[config.mk]
export PLATFORM = asap7
export DESIGN_NAME = vit_trb_obuf
export DESIGN_NICKNAME = d
export VERILOG_FILES = /design/src/rtl/vit_trb_obuf.sv
export SDC_FILE = /design/constraint.sdc
export NUM_CORES = 1
export LEC_CHECK = 0
export BUFFER_PORTS_ARGS = -buffer_cell BUFx4_ASAP7_75t_R
export CORE_ASPECT_RATIO = 0.9
export CORE_MARGIN = 3
export CORE_UTILIZATION = 40
export CORNER = WC
export CTS_BUF_LIST = BUFx16f_ASAP7_75t_R
export DETAILED_ROUTE_END_ITERATION = 10
export PLACE_DENSITY_LB_ADDON = 0.05
export SLEW_MARGIN = 20
export SYNTH_ARGS = -nofsm -noshare
export SYNTH_HDL_FRONTEND = slang
export SYNTH_SLANG_ARGS = --single-unit
[constraint.sdc]
# times in ps, capacitances in fF
create_clock -name iclk -period 930 [get_ports iclk]
set_input_delay 46.5 -clock iclk [delete_from_list [all_inputs] [get_ports iclk]]
set_output_delay 46.5 -clock iclk [all_outputs]
set_load 0.5 [all_outputs]
[src/rtl/vit_trb_obuf.sv]
// Viterbi traceback output stage: bit packer, saturating frame error count, show-ahead FIFO.
// Optional per-word error weight storage: define VIT_TRB_OBUF_WORD_ERR_EN.
module vit_trb_obuf #(
    parameter int pCODE_GEN_NUM = 2,
    parameter int pTAG_W        = 4,
    parameter int pERR_CNT_W    = 16,
    parameter int pDAT_W        = 8,
    parameter int pFIFO_DEPTH_W = 4
) (
    input  logic                                       iclk,
    input  logic                                       ireset,
    input  logic                                       iclkena,
    input  logic                                       isop,
    input  logic                                       ival,
    input  logic                                       ieop,
    input  logic [pTAG_W-1:0]                          itag,
    input  logic                                       idat,
    input  logic [pCODE_GEN_NUM-1:0]                   ibiterr,
    output logic                                       ordy,
    input  logic                                       ireq,
    output logic                                       oval,
    output logic                                       osop,
    output logic                                       oeop,
    output logic [pTAG_W-1:0]                          otag,
    output logic [pDAT_W-1:0]                          odat,
    output logic [$clog2(pDAT_W)-1:0]                  onum_m1,
    output logic [pERR_CNT_W-1:0]                      oerrcnt,
    output logic                                       oerr_sat,
    output logic [$clog2(pDAT_W*pCODE_GEN_NUM+1)-1:0]  owerrcnt,
    output logic                                       ooverflow
);

    localparam int NUM_W  = $clog2(pDAT_W);
    localparam int WGT_W  = $clog2(pCODE_GEN_NUM + 1);
    localparam int DEPTH  = 1 << pFIFO_DEPTH_W;
    localparam int BASE_W = 3 + pTAG_W + NUM_W + pDAT_W + pERR_CNT_W;
`ifdef VIT_TRB_OBUF_WORD_ERR_EN
    localparam int WE_W   = $clog2(pDAT_W*pCODE_GEN_NUM+1);
    localparam int EW     = BASE_W + WE_W;
`else
    localparam int EW     = BASE_W;
`endif
    localparam logic [pERR_CNT_W-1:0] ERR_MAX = '1;

    // packer / frame state
    logic                    r_act;
    logic                    r_first;
    logic [pTAG_W-1:0]       r_tag;
    logic [NUM_W-1:0]        r_idx;
    logic [pDAT_W-1:0]       r_sh;
    logic [pERR_CNT_W-1:0]   r_ecnt;
    logic                    r_esat;
    logic                    r_pv;
    logic [EW-1:0]           r_pw;

    // fifo state
    logic [EW-1:0]              r_mem [DEPTH];
    logic [pFIFO_DEPTH_W-1:0]   r_wp;
    logic [pFIFO_DEPTH_W-1:0]   r_rp;
    logic [pFIFO_DEPTH_W:0]     r_used;
    logic [EW-1:0]              r_head;
    logic                       r_oval;
    logic                       r_ovf;
    logic                       r_rdy;

    logic                    w_acc;
    logic                    w_start;
    logic                    w_take;
    logic                    w_done;
    logic                    w_sop;
    logic [pTAG_W-1:0]       w_tag;
    logic [NUM_W-1:0]        w_idx;
    logic [pDAT_W-1:0]       w_sh;
    logic [WGT_W-1:0]        w_wgt;
    logic [pERR_CNT_W-1:0]   w_ebase;
    logic [pERR_CNT_W:0]     w_esum;
    logic [pERR_CNT_W-1:0]   w_ecnt;
    logic                    w_esat;
    logic [EW-1:0]           w_entry;
    logic                    w_pop;
    logic                    w_xfer;
    logic                    w_full;
    logic                    w_wr;
    logic                    w_drop;
    logic [pFIFO_DEPTH_W:0]  w_used_nxt;

    assign w_acc   = iclkena & ival;
    assign w_start = w_acc & isop;
    assign w_take  = w_acc & (isop | r_act);
    assign w_idx   = w_start ? '0 : r_idx;
    assign w_sop   = w_start | r_first;
    assign w_tag   = w_start ? itag : r_tag;
    assign w_done  = w_take & (ieop | (w_idx == NUM_W'(pDAT_W-1)));
    assign w_sh    = (w_start ? '0 : r_sh) | (pDAT_W'(idat) << w_idx);
    assign w_ebase = w_start ? '0 : r_ecnt;

    always_comb begin
        w_wgt = '0;
        for (int i = 0; i < pCODE_GEN_NUM; i++)
            w_wgt = w_wgt + WGT_W'(ibiterr[i]);
    end

    assign w_esum = {1'b0, w_ebase} + (pERR_CNT_W+1)'(w_wgt);
    assign w_ecnt = (w_esum > {1'b0, ERR_MAX}) ? ERR_MAX : w_esum[pERR_CNT_W-1:0];
    assign w_esat = (~w_start & r_esat) | (w_esum >= {1'b0, ERR_MAX});

`ifdef VIT_TRB_OBUF_WORD_ERR_EN
    logic [WE_W-1:0] r_werr;
    logic [WE_W-1:0] w_werr;
    assign w_werr  = (w_start ? '0 : r_werr) + WE_W'(w_wgt);
    assign w_entry = {w_werr, w_sop, ieop, w_esat, w_tag, w_idx, w_ecnt, w_sh};
    assign owerrcnt = r_head[BASE_W +: WE_W];

    always_ff @(posedge iclk) begin
        if (ireset)
            r_werr <= '0;
        else if (w_take)
            r_werr <= w_done ? '0 : w_werr;
    end
`else
    assign w_entry  = {w_sop, ieop, w_esat, w_tag, w_idx, w_ecnt, w_sh};
    assign owerrcnt = '0;
`endif

    // a full FIFO still accepts the write when the head pops the same cycle
    assign w_xfer     = iclkena & r_oval & ireq;
    assign w_pop      = iclkena & (r_used != '0) & (~r_oval | ireq);
    assign w_full     = (r_used == (pFIFO_DEPTH_W+1)'(DEPTH));
    assign w_wr       = iclkena & r_pv & (~w_full | w_pop);
    assign w_drop     = iclkena & r_pv & w_full & ~w_pop;
    assign w_used_nxt = r_used + (pFIFO_DEPTH_W+1)'(w_wr) - (pFIFO_DEPTH_W+1)'(w_pop);

    always_ff @(posedge iclk) begin
        if (ireset) begin
            r_act   <= 1'b0;
            r_first <= 1'b0;
            r_tag   <= '0;
            r_idx   <= '0;
            r_sh    <= '0;
            r_ecnt  <= '0;
            r_esat  <= 1'b0;
            r_pv    <= 1'b0;
            r_pw    <= '0;
        end else if (iclkena) begin
            r_pv <= w_done;
            if (w_done)
                r_pw <= w_entry;
            if (w_take) begin
                r_tag  <= w_tag;
                r_ecnt <= w_ecnt;
                r_esat <= w_esat;
                if (w_done) begin
                    r_idx   <= '0;
                    r_sh    <= '0;
                    r_first <= 1'b0;
                    r_act   <= ~ieop;
                end else begin
                    r_idx   <= w_idx + 1'b1;
                    r_sh    <= w_sh;
                    r_first <= w_sop;
                    r_act   <= 1'b1;
                end
            end
        end
    end

    always_ff @(posedge iclk) begin
        if (w_wr)
            r_mem[r_wp] <= r_pw;
    end

    always_ff @(posedge iclk) begin
        if (ireset) begin
            r_wp   <= '0;
            r_rp   <= '0;
            r_used <= '0;
            r_head <= '0;
            r_oval <= 1'b0;
            r_ovf  <= 1'b0;
            r_rdy  <= 1'b0;
        end else if (iclkena) begin
            if (w_pop) begin
                r_head <= r_mem[r_rp];
                r_rp   <= r_rp + 1'b1;
                r_oval <= 1'b1;
            end else if (w_xfer) begin
                r_oval <= 1'b0;
            end
            if (w_wr)
                r_wp <= r_wp + 1'b1;
            if (w_drop)
                r_ovf <= 1'b1;
            r_used <= w_used_nxt;
            r_rdy  <= w_used_nxt < (pFIFO_DEPTH_W+1)'(DEPTH-2);
        end
    end

    assign ordy      = r_rdy;
    assign oval      = r_oval;
    assign ooverflow = r_ovf;
    assign odat      = r_head[0 +: pDAT_W];
    assign oerrcnt   = r_head[pDAT_W +: pERR_CNT_W];
    assign onum_m1   = r_head[pDAT_W+pERR_CNT_W +: NUM_W];
    assign otag      = r_head[pDAT_W+pERR_CNT_W+NUM_W +: pTAG_W];
    assign oerr_sat  = r_head[BASE_W-3];
    assign oeop      = r_head[BASE_W-2];
    assign osop      = r_head[BASE_W-1];

endmodule
==> run_results.csv, run 1 <==
group,metric,value,unit
clock_network,clk_transition_reported_paths,22,ps
final_layout,nets,3511,
final_layout,diodes,0,
detailed_routing,routed-via-count,31400,
synthesis,netlist_top_cells_count,"DFFHQNx1_ASAP7_75t_R (663), NAND2x1_ASAP7_75t_R (569), BUFx2_ASAP7_75t_R (399)",
global_routing,grt_first_pass_wirelength,17.0,mm
synthesis,yosysTopAreaCellShare,0.416,
synthesis,main_combinational_cell_family_by_area_after_synthesis,"compound AO/OA/AOI/OAI gates",
sta,max-slew-margin-rel,0.175,
final_layout,final_design_area_no_fill,476,um2
global_routing,gr-usage-all-layers,0.0842,
clock_network,clock_sinks,663,
sta,fin_crit_sh,0.804,
final_layout,area_growth_syn_to_layout,2.64,%
detailed_routing,m4_length,930,um
synthesis,area_share_of_xor_xnor_cells_in_the_synthesized_design,0.00656,
detailed_routing,detailedRoute.firstPassIterationCount,4,
placement,hpwl,7.25,mm
global_routing,largest_net_degree_at_the_start_of_global_routing,81,
final_layout,layout.core_utilization,0.417,
pwr,totalPowerFinal,1760,uW
placement,numPortBuffers,50,
detailed_routing,detail_routed_via_count_per_cell,8.23,
sta,layout_min_cycle_time,748,ps
floorplanning,die_width,41.9,um
worst_setup_path,worst-endpoint-required,1018,ps
pwr,powerDensity,3680,mW/mm2
final_layout,finish.cell_count_without_fillers,3822,
sta,worst_pin_slew,264,ps
detailed_routing,detail_route.iter0.violations,539,
worst_setup_path,timing.critical_path.to_type,"register",
detailed_routing,m3WireLength,5.35,mm
detailed_routing,detail_route.wirelength.m2,5.23,mm
synthesis,synth.most_common_cell,"DFFHQNx1_ASAP7_75t_R",
sta,finalSetupViolations,0,
synthesis,synth_top_cell_by_area,"DFFHQNx1_ASAP7_75t_R",
synthesis,synth_area,464,um2
pwr,power.static_leakage,6.44,uW
floorplanning,dieHeight,38.3,um
clock_network,ctsHtreeMaxLevel,2,
placement,place.detailed.instances,3718,
detailed_routing,totalWireLength,11.7,mm
synthesis,simple_gate_share_of_the_synthesized_area,0.236,
worst_setup_path,critPathMaxFanout,68,
worst_setup_path,critPathKind,"register to register",
sta,hold_viol,0,
floorplanning,fp.dieArea,0.00161,mm2
detailed_routing,avgRoutedWirePerCell,3.07,um
final_layout,count_of_fill_cells_added_during_filler_insertion,5565,
synthesis,postSynthRegisterBits,663,
sta,clk_skew,11.5,ps
synthesis,synth_compound_gate_area_share,0.238,
sta,clock.fmax,1340,MHz
clock_network,cts_buffers,40,
detailed_routing,detail-route-antenna-nets,0,
sta,count_of_pins_over_their_slew_limit,0,
hold_path,timing.hold.worst.class,"primary input to register",
detailed_routing,final_routed_drc_violation_total,0,
synthesis,ys_async_sr_fraction,0,
synthesis,synth_cell_type_count,31,
clock_network,insertion_delay,115,ps
floorplanning,start_util,0.406,
synthesis,ys.flop_type,"DFFHQNx1_ASAP7_75t_R",
synthesis,synthAdderAreaFrac,0.000879,
floorplanning,std_cell_rows,118,
synthesis,post_synth_inst_count,3697,
global_routing,global_route.overflow_total,0,
floorplanning,fp.coreArea,0.00114,mm2
floorplanning,top_level_ports,56,
clock_network,cts_buffer_depth,3,
worst_setup_path,worstSetupStartpointType,"register",
synthesis,ys_top_cells_by_area,"DFFHQNx1_ASAP7_75t_R (42%), NAND2x1_ASAP7_75t_R (11%), OA211x2_ASAP7_75t_R (8.8%)",
worst_setup_path,cp_data_arrival_time,836,ps
global_routing,number_of_global_route_vias_before_repair,27400,
synthesis,synth.yosys.seq_area_share,0.416,
pwr,largest_voltage_drop_on_the_vdd_net,1.84,mV
final_layout,drive_above_1_share,0.300,
sta,post_route_setup_tns,0,ps
run_status,run_status,"finished, final reports clean",
placement,dpl_cell_area,456,um2
sta,rsz0062_at_grt,"false",
final_layout,final-seq-area,193,um2
clock_network,clock_tree.root_cell,"BUFx16f_ASAP7_75t_R",
job,drv.max_cap_violation_count,0,
synthesis,yosys_warnings,1,
placement,place_congestion,0.558,
synthesis,avgSynthCellArea,0.126,um2
final_layout,area_occupied_by_multi_input_gates,224,um2
clock_network,cts_tree,"done",
[final cells by class]
type / instances / area share
timing repair buffer: 178 / 0.0398
clock inverter: 31 / 0.00474
sequential: 663 / 0.406
multi-input combinational: 2252 / 0.470
tap: 296 / 0.0181
tie: 5 / 0.000459
clock buffer: 42 / 0.0283
inverter: 355 / 0.0328
[per-layer routing]
metal  part of all wire  vias up  track usage
M5                0.017        0       0.0135
M3                 0.46     1451        0.161
M2                 0.45    18100        0.216
M1                    -    11800            -
M6                    0        0            0
M4                0.079      127       0.0188
M7                    0        -            0
[cells in the final DEF (no fill, tap or decap), types with 15 or more instances in the layout]
cell	n
AND2x2_ASAP7_75t_R	148
AND3x1_ASAP7_75t_R	245
AO21x1_ASAP7_75t_R	38
AOI21x1_ASAP7_75t_R	295
BUFx16f_ASAP7_75t_R	45
BUFx2_ASAP7_75t_R	55
BUFx3_ASAP7_75t_R	17
BUFx4_ASAP7_75t_R	50
BUFx5_ASAP7_75t_R	15
BUFx6f_ASAP7_75t_R	16
DFFHQNx1_ASAP7_75t_R	658
INVx1_ASAP7_75t_R	364
NAND2x1_ASAP7_75t_R	569
NOR2x1_ASAP7_75t_R	38
OA211x2_ASAP7_75t_R	349
OA21x2_ASAP7_75t_R	279
OR3x1_ASAP7_75t_R	199
[where the power goes]
part | internal, uW | switching [uW] | total [uW]
Sequential | 736 | 34.4 | 773
Clock | 251 | 245 | 497
Combinational | 254 | 228 | 486
Total | 1240 | 507 | 1760
[registers in the layout (all words and copies together), names as in the netlist]
register   flops
r_act          1
ooverflow      1
r_idx          3
r_rp           4
r_used         5
r_mem        544
r_sh           8
r_head        34
oval           1
r_pv           1
r_esat         1
r_pw          34
r_first        1
r_wp           4
r_tag          4
r_ecnt        16
ordy           1
[cells by family (layout without fill, tap and decap cells)]
logic type      count (synthesis)  count (layout)
compound gates                987             987
xor+xnor                       19              19
flops                         663             663
simple gates                 1244            1244
buf+inv                       781             606
fa+ha+maj                       2               2
other cells                     1               5
[metrics by stage]
| step | hold WS (ps) | setup WS (ps) |
|---|---|---|
| CTS | 2.52 | 183 |
| global placement | 77.7 | 201 |
| floorplan | 64.0 | 162 |
| finish | 18.2 | 182 |
| detailed placement | 78.2 | 188 |
| global route | 10.7 | 153 |
[what timing repair did]
item	4_1_cts	5_1_grt
hold buffers	8	0
endpoints found under the hold margin	13	0
gates resized for setup	0	0
setup buffers	0	0
[critical path: stages (launching register included)]
cell                  delay [ps]
DFFHQNx1_ASAP7_75t_R         116
AND4x1_ASAP7_75t_R            53
AND3x1_ASAP7_75t_R            39
NOR3x1_ASAP7_75t_R            84
AND3x1_ASAP7_75t_R            76
BUFx5_ASAP7_75t_R             94
AND3x1_ASAP7_75t_R            56
BUFx5_ASAP7_75t_R            106
OA21x2_ASAP7_75t_R            67
[worst paths after layout]
check | startpoint | depth (start not counted) | to | slack [ps]
worst max-delay path | r_used[2]$_SDFFE_PP0P_ | 8 | r_mem[1][19]$_DFFE_PP_ | 182
worst min-delay path | ieop | 4 | r_act$_SDFFE_PP0P_ | 18
worst max register to register | r_used[2]$_SDFFE_PP0P_ | 8 | r_mem[1][19]$_DFFE_PP_ | 182
worst min register to register | r_mem[5][28]$_DFFE_PP_ | 1 | r_mem[5][28]$_DFFE_PP_ | 78
Note: power is estimated with default switching activity, not from simulation.
==> run 2, diff against run 1 <==
Settings changed: ABC_AREA from default to 1.
Clock period 930 ps to 660 ps, I/O delays scaled along.
==> run_results.csv, run 2 <==
group,metric,value,unit
clock_network,clock_tree.root_cell,"BUFx16f_ASAP7_75t_R",
clock_network,clk_transition_reported_paths,21,ps
final_layout,layout_commonest_cell,"AO21x1_ASAP7_75t_R",
floorplanning,top_level_ports,56,
sta,post_route_setup_tns,0,ps
clock_network,cts_hold_repair.buffers,16,
synthesis,synth.yosys.seq_area_share,0.451,
final_layout,area_growth_syn_to_layout,3.98,%
clock_network,clock_sinks,663,
sta,layout_min_cycle_time,618,ps
placement,dpl_cell_area,427,um2
worst_setup_path,path_delay_family,"simple AND/OR/NAND/NOR gates",
clock_network,cts_buffers,40,
synthesis,synth_area,429,um2
final_layout,layout.core_utilization,0.421,
detailed_routing,avgRoutedWirePerCell,2.95,um
sta,fin_ws,41.5,ps
floorplanning,std_cell_rows,114,
worst_setup_path,timing.critical_path.to_type,"register",
placement,hpwl,6.03,mm
worst_setup_path,crit_path_frequent_cell,"NOR2x1_ASAP7_75t_R",
sta,fin_crit_sh,0.937,
worst_setup_path,cp_num_buf_inv,3,
clock_network,ctsHtreeMaxLevel,2,
final_layout,final_cell_mix,"AO21x1_ASAP7_75t_R (1143), DFFHQNx1_ASAP7_75t_R (659), NOR2x1_ASAP7_75t_R (604)",
synthesis,synth_cell_type_count,34,
detailed_routing,detail_routed_via_count_per_cell,8.06,
global_routing,grt_first_pass_wirelength,15.4,mm
sta,count_of_pins_over_their_slew_limit,0,
sta,finalSetupViolations,0,
worst_setup_path,cp_cell_sequence,"NAND2x2, NOR2x1, NAND2x1, INVx1, AOI21x1, NOR2x1, NOR2x1, NOR2x1, FAx1, INVx1, OA21x2, XOR2x2, AND2x2, INVx1, OA211x2",
synthesis,yosys_warnings,1,
sta,clock.fmax,1620,MHz
final_layout,nets,3271,
sta,rsz0062_at_grt,"false",
synthesis,ys_async_sr_fraction,0,
synthesis,netlist_top_cells_count,"AO21x1_ASAP7_75t_R (1143), DFFHQNx1_ASAP7_75t_R (663), NOR2x1_ASAP7_75t_R (604)",
global_routing,gr-usage-all-layers,0.0804,
final_layout,largest_reg_flops,544,
sta,hold_viol,0,
detailed_routing,totalWireLength,10.5,mm
final_layout,largest_register_by_flop_count,"r_mem",
clock_network,cts_tree,"done",
detailed_routing,detail_route.iter0.violations,655,
worst_setup_path,worst-endpoint-required,766,ps
synthesis,postSynthRegisterBits,663,
synthesis,synth.most_common_cell,"AO21x1_ASAP7_75t_R",
synthesis,post_synth_inst_count,3357,
final_layout,drive_above_1_share,0.0968,
placement,worst_setup_timing_slack_at_the_placement_stage,43.8,ps
sta,max-slew-margin-rel,0.263,
synthesis,synth_top_cell_by_area,"DFFHQNx1_ASAP7_75t_R",
job,drv.max_cap_violation_count,0,
floorplanning,die_width,40.5,um
floorplanning,dieHeight,37.1,um
synthesis,avgSynthCellArea,0.128,um2
worst_setup_path,critPathKind,"register to register",
global_routing,largest_net_degree_at_the_start_of_global_routing,103,
detailed_routing,detailedRoute.firstPassIterationCount,4,
floorplanning,start_util,0.405,
placement,place_congestion,0.553,
pwr,largest_voltage_drop_on_the_vdd_net,2.19,mV
clock_network,count_of_instances_resized_after_the_clock_tree_is_built,0,
pwr,powerDensity,4850,mW/mm2
pwr,power.static_leakage,5.08,uW
worst_setup_path,cp_data_arrival_time,724,ps
detailed_routing,detail-route-antenna-nets,0,
hold_path,timing.hold.worst.class,"primary input to register",
sta,worst_pin_slew,236,ps
final_layout,largest_registers,"r_mem: 544 flops, r_head: 34 flops, r_pw: 34 flops",
global_routing,number_of_global_route_vias_before_repair,25600,
placement,numPortBuffers,50,
final_layout,diodes,0,
floorplanning,fp.dieArea,0.00150,mm2
clock_network,postCtsSetupBuffers,0,
synthesis,ys.flop_type,"DFFHQNx1_ASAP7_75t_R",
final_layout,final_design_area_no_fill,446,um2
global_routing,global_route.overflow_total,0,
detailed_routing,final_routed_drc_violation_total,0,
clock_network,cts_buffer_depth,3,
synthesis,yosysTopAreaCellShare,0.451,
clock_network,insertion_delay,111,ps
worst_setup_path,worstSetupStartpointType,"register",
sta,clk_skew,11.2,ps
run_status,run_status,"finished, final reports clean",
worst_setup_path,critPathSlowestCell,"DFFHQNx1_ASAP7_75t_R",
worst_setup_path,critPathMaxFanout,4,
worst_setup_path,worst_path_largest_cell_delay,101,ps
synthesis,ys_top_cells_by_area,"DFFHQNx1_ASAP7_75t_R (45%), AO21x1_ASAP7_75t_R (23%), NOR2x1_ASAP7_75t_R (12%)",
floorplanning,fp.coreArea,0.00106,mm2
detailed_routing,routed-via-count,28800,
[run 2: changes by cell type after synthesis, sizes merged, moves of 216 or more]
| cell | delta |
|---|---|
| NAND2 | -537 |
| NOR2 | +573 |
| INV | -216 |
| OA21 | -246 |
| AO21 | +1103 |
| AOI21 | -250 |
| OA211 | -342 |
[run 2: cells by family (layout without fill, tap and decap cells)]
kind of cell,after synthesis,in the layout,synth area share
AOI/OAI and AO/OA,1295,1295,0.279
DFF,663,663,0.451
buffers and inverters,444,367,0.0699
and+or+nand+nor,941,941,0.196
other,1,5,0.000102
xor gates and xnor gates,11,11,0.00415
adders and majority gates,2,2,0.000951
[run 2: power by group]
group / total, uW / switching (uW) / internal [uW]
sequential: 1040 / 47.1 / 993
combinational: 429 / 199 / 227
clock: 691 / 338 / 353
total: 2160 / 583 / 1570
[run 2: cell type report]
cell class                 instances  area (um2)
sequential                       663         193
clock buffer                      42        13.5
fill                            5108         614
timing repair buffer             157        16.4
tie                                5       0.219
clock inverter                    29        2.23
inverter                         139        6.33
multi-input combinational       2249         206
tap                              286        8.34
[run 2: tightest hold or removal path, delay by kind of cell]
kind	cells	cell delay (ps)
buffers and inverters	3	99
AO/OA/AOI/OAI	1	15
[run 2: final timing paths]
kind                                         startpoint                 endpoint  slack (ps)  depth (start not counted)
worst max-delay path             r_used[2]$_SDFFE_PP0P_   r_used[4]$_SDFFE_PP0P_          42                         15
worst min-delay path                            iclkena   r_used[1]$_SDFFE_PP0P_          17                          4
worst max register to register   r_used[2]$_SDFFE_PP0P_   r_used[4]$_SDFFE_PP0P_          42                         15
worst min register to register  r_head[10]$_SDFFE_PP0P_  r_head[10]$_SDFFE_PP0P_          86                          1
[run 2: stage by stage]
step                power, uW  hold slack, ps  std cells
floorplan                1420            55.9       3361
global placement         1490            81.8       3471
detailed placement       1490            82.2       3473
CTS                      2170            6.28       3560
global route             2230            10.5       3570
finish                   2160            17.0       3570
[run 2: routing by layer]
metal	vias to the layer above	routed length, um	part of all wire	GRT usage
M7	-	0	0	0
M6	0	0	0	0
M5	0	127	0.012	0.00872
M4	112	681	0.065	0.0131
M3	1290	4860	0.46	0.159
M2	16300	4850	0.46	0.207
M1	11100	-	-	-
==> run 3, diff against run 2 <==
Settings changed: ABC_AREA 1 to default, PLACE_DENSITY_LB_ADDON 0.05 to 0.1.
Clock period 660 ps to 623 ps, I/O delays scaled along.
==> run_results.csv, run 3 (synthesis results as in run 1) <==
group,metric,value,unit
pwr,internal_power_contribution,1900,uW
final_layout,final_cell_mix,"DFFHQNx1_ASAP7_75t_R (659), NAND2x1_ASAP7_75t_R (563), INVx1_ASAP7_75t_R (357)",
detailed_routing,detail_routed_via_count_per_cell,8.15,
placement,place_congestion,0.556,
clock_network,insertion_delay,115,ps
hold_path,min_delay_path_depth,5,
final_layout,layout_commonest_cell,"DFFHQNx1_ASAP7_75t_R",
pwr,largest_voltage_drop_on_the_vdd_net,2.14,mV
sta,finalSetupViolations,0,
run_status,run_status,"finished, final reports clean",
sta,post_route_setup_tns,0,ps
global_routing,largest_net_degree_at_the_start_of_global_routing,92,
sta,max-slew-margin-rel,0.227,
clock_network,clock_tree.root_cell,"BUFx16f_ASAP7_75t_R",
hold_path,worstHoldEndpoint,"r_tag[0]$_SDFFE_PP0P_",
clock_network,clk_transition_reported_paths,23,ps
placement,hpwl,7.31,mm
sta,clock.fmax,1680,MHz
detailed_routing,detailedRoute.firstPassIterationCount,6,
worst_setup_path,critPathMaxFanout,11,
pwr,combPwrFrac,0.278,
sta,layout_min_cycle_time,596,ps
final_layout,finish.cell_count_without_fillers,3874,
floorplanning,dieHeight,38.3,um
sta,fin_crit_sh,0.956,
detailed_routing,detail_route.iter0.violations,478,
pwr,powerDensity,5530,mW/mm2
clock_network,cts_tree,"done",
worst_setup_path,ff_to_ff_path_depth,10,
hold_path,min-delay-start,"itag[0]",
placement,place.detailed.instances,3772,
final_layout,nets,3562,
placement,numPortBuffers,50,
global_routing,gr-usage-all-layers,0.0831,
worst_setup_path,worstSetupStartpointType,"register",
worst_setup_path,critPathSlowestCell,"OR5x1_ASAP7_75t_R",
sta,rsz0062_at_grt,"false",
sta,hold_viol,0,
sta,worst_pin_slew,247,ps
worst_setup_path,crit_path_frequent_cell,"OR5x1_ASAP7_75t_R",
worst_setup_path,r2r_slack,27,ps
pwr,switching_share,0.286,
pwr,power.static_leakage,6.54,uW
floorplanning,std_cell_rows,118,
detailed_routing,totalWireLength,11.5,mm
pwr,power_frac_clock,0.294,
floorplanning,start_util,0.406,
worst_setup_path,path_delay_family,"simple AND/OR/NAND/NOR gates",
floorplanning,top_level_ports,56,
worst_setup_path,worst_path_largest_cell_delay,88,ps
global_routing,global_route.overflow_total,0,
global_routing,number_of_global_route_vias_before_repair,27900,
worst_setup_path,critical_path.reg2reg.startpoint,"r_ecnt[0]$_SDFFE_PP0P_",
clock_network,cts_buffer_depth,3,
final_layout,largest_registers,"r_mem: 544 flops, r_head: 34 flops, r_pw: 34 flops",
sta,count_of_pins_over_their_slew_limit,0,
floorplanning,die_width,41.9,um
worst_setup_path,cp_num_buf_inv,2,
sta,clk_skew,13.0,ps
final_layout,largest_register_by_flop_count,"r_mem",
job,drv.max_cap_violation_count,0,
worst_setup_path,cp_cell_sequence,"OR2x2, FAx1, INVx1, OR5x1, BUFx3, OR4x1, OR5x1, AO21x1, NAND2x1, OA211x2",
pwr,p_sw,761,uW
floorplanning,fp.dieArea,0.00161,mm2
final_layout,area_growth_syn_to_layout,3.80,%
global_routing,grt_first_pass_wirelength,16.9,mm
final_layout,diodes,0,
clock_network,clock_sinks,663,
pwr,pwr-share-seq,0.428,
final_layout,largest_reg_flops,544,
worst_setup_path,worst-endpoint-required,713,ps
floorplanning,fp.coreArea,0.00114,mm2
detailed_routing,avgRoutedWirePerCell,2.98,um
clock_network,cts_buffers,40,
detailed_routing,final_routed_drc_violation_total,0,
final_layout,drive_above_1_share,0.314,
hold_path,timing.hold.worst.class,"primary input to register",
worst_setup_path,crit-reg2reg-capture,"r_pw[23]$_SDFFE_PP0P_",
clock_network,ctsHtreeMaxLevel,2,
worst_setup_path,critPathKind,"register to register",
detailed_routing,detail-route-antenna-nets,0,
worst_setup_path,timing.critical_path.to_type,"register",
worst_setup_path,cp_data_arrival_time,685,ps
detailed_routing,routed-via-count,31600,
## run 3: cell count changes in the layout (fill, tap and decap cells not counted), moves of 22 or more
cell	before	now
AND2x2_ASAP7_75t_R	21	148
AND3x1_ASAP7_75t_R	185	243
AO21x1_ASAP7_75t_R	1143	38
AOI211x1_ASAP7_75t_R	36	10
AOI21x1_ASAP7_75t_R	45	295
BUFx2_ASAP7_75t_R	42	82
BUFx6f_ASAP7_75t_R	18	40
INVx1_ASAP7_75t_R	139	357
NAND2x1_ASAP7_75t_R	29	563
NOR2x1_ASAP7_75t_R	604	38
OA211x2_ASAP7_75t_R	7	349
OA21x2_ASAP7_75t_R	33	279
OR3x1_ASAP7_75t_R	75	199
## run 3: area by class of cell
type / count / area (um2)
fillers: 5452 / 660
multi-input cells: 2252 / 224
flip-flops and latches: 663 / 193
repair buffers: 229 / 22.7
inverters: 355 / 15.6
clock buffers: 46 / 14.8
well taps: 296 / 8.63
clock inverters: 28 / 2.26
tie cells: 5 / 0.219
## run 3: what timing repair did
action	CTS	global route
hold endpoints to repair	28	0
resized for setup	0	0
hold buffers	11	0
setup endpoints to repair	0	3
setup buffers	0	1
## run 3: worst reg2reg max path: cells and delay by family (launching register included)
kind | cells | stage delay (ps)
AO/OA/AOI/OAI | 2 | 82
buffers and inverters | 2 | 82
flip-flops | 1 | 83
AND/OR/NAND/NOR | 5 | 280
adder cells (fa/ha/maj) | 1 | 46
## run 3: routing by layer
| metal | vias up | wire, um | track usage |
|---|---|---|---|
| M2 | 18100 | 4930 | 0.207 |
| M1 | 11900 | - | - |
| M3 | 1490 | 5470 | 0.166 |
| M7 | - | 0 | 0 |
| M6 | 0 | 0 | 0 |
| M4 | 128 | 988 | 0.0201 |
| M5 | 0 | 153 | 0.00875 |
## run 3: how the worst max path moves through the flow
stage                                      start               endpoint  slack [ps]  depth (start not counted)
final                     r_ecnt[0]$_SDFFE_PP0P_  r_pw[23]$_SDFFE_PP0P_          27                         10
after global routing      r_ecnt[0]$_SDFFE_PP0P_  r_pw[23]$_SDFFE_PP0P_           4                         10
after CTS                 r_ecnt[0]$_SDFFE_PP0P_  r_pw[23]$_SDFFE_PP0P_          16                         10
after detailed placement                    isop  r_pw[23]$_SDFFE_PP0P_           4                         12
after global placement                      isop  r_pw[23]$_SDFFE_PP0P_       -0.08                         12
after floorplan                             isop  r_pw[31]$_SDFFE_PP0P_         -61                         15
## run 3: metrics by stage
stage	area [um2]	power, uW	hold WS [ps]	util	setup WS [ps]
final	482	2660	10.6	0.422	27.1
after global routing	482	2740	4.49	0.422	3.58
after CTS	480	2680	0.0900	0.420	15.9
after detailed placement	462	1910	78.3	0.404	4.12
after global placement	462	1910	77.4	0.404	-0.0796
after floorplan	465	1810	48.7	-	-61.4
## run 3: power groups by stage
stage | logic [uW] | clock network (uW) | registers (uW)
3_3_place_gp | 734 | 0 | 1170
3_5_place_dp | 739 | 0 | 1170
5_1_grt | 778 | 823 | 1140
6_report | 740 | 784 | 1140
2_1_floorplan | 641 | 0 | 1170
4_1_cts | 742 | 793 | 1140
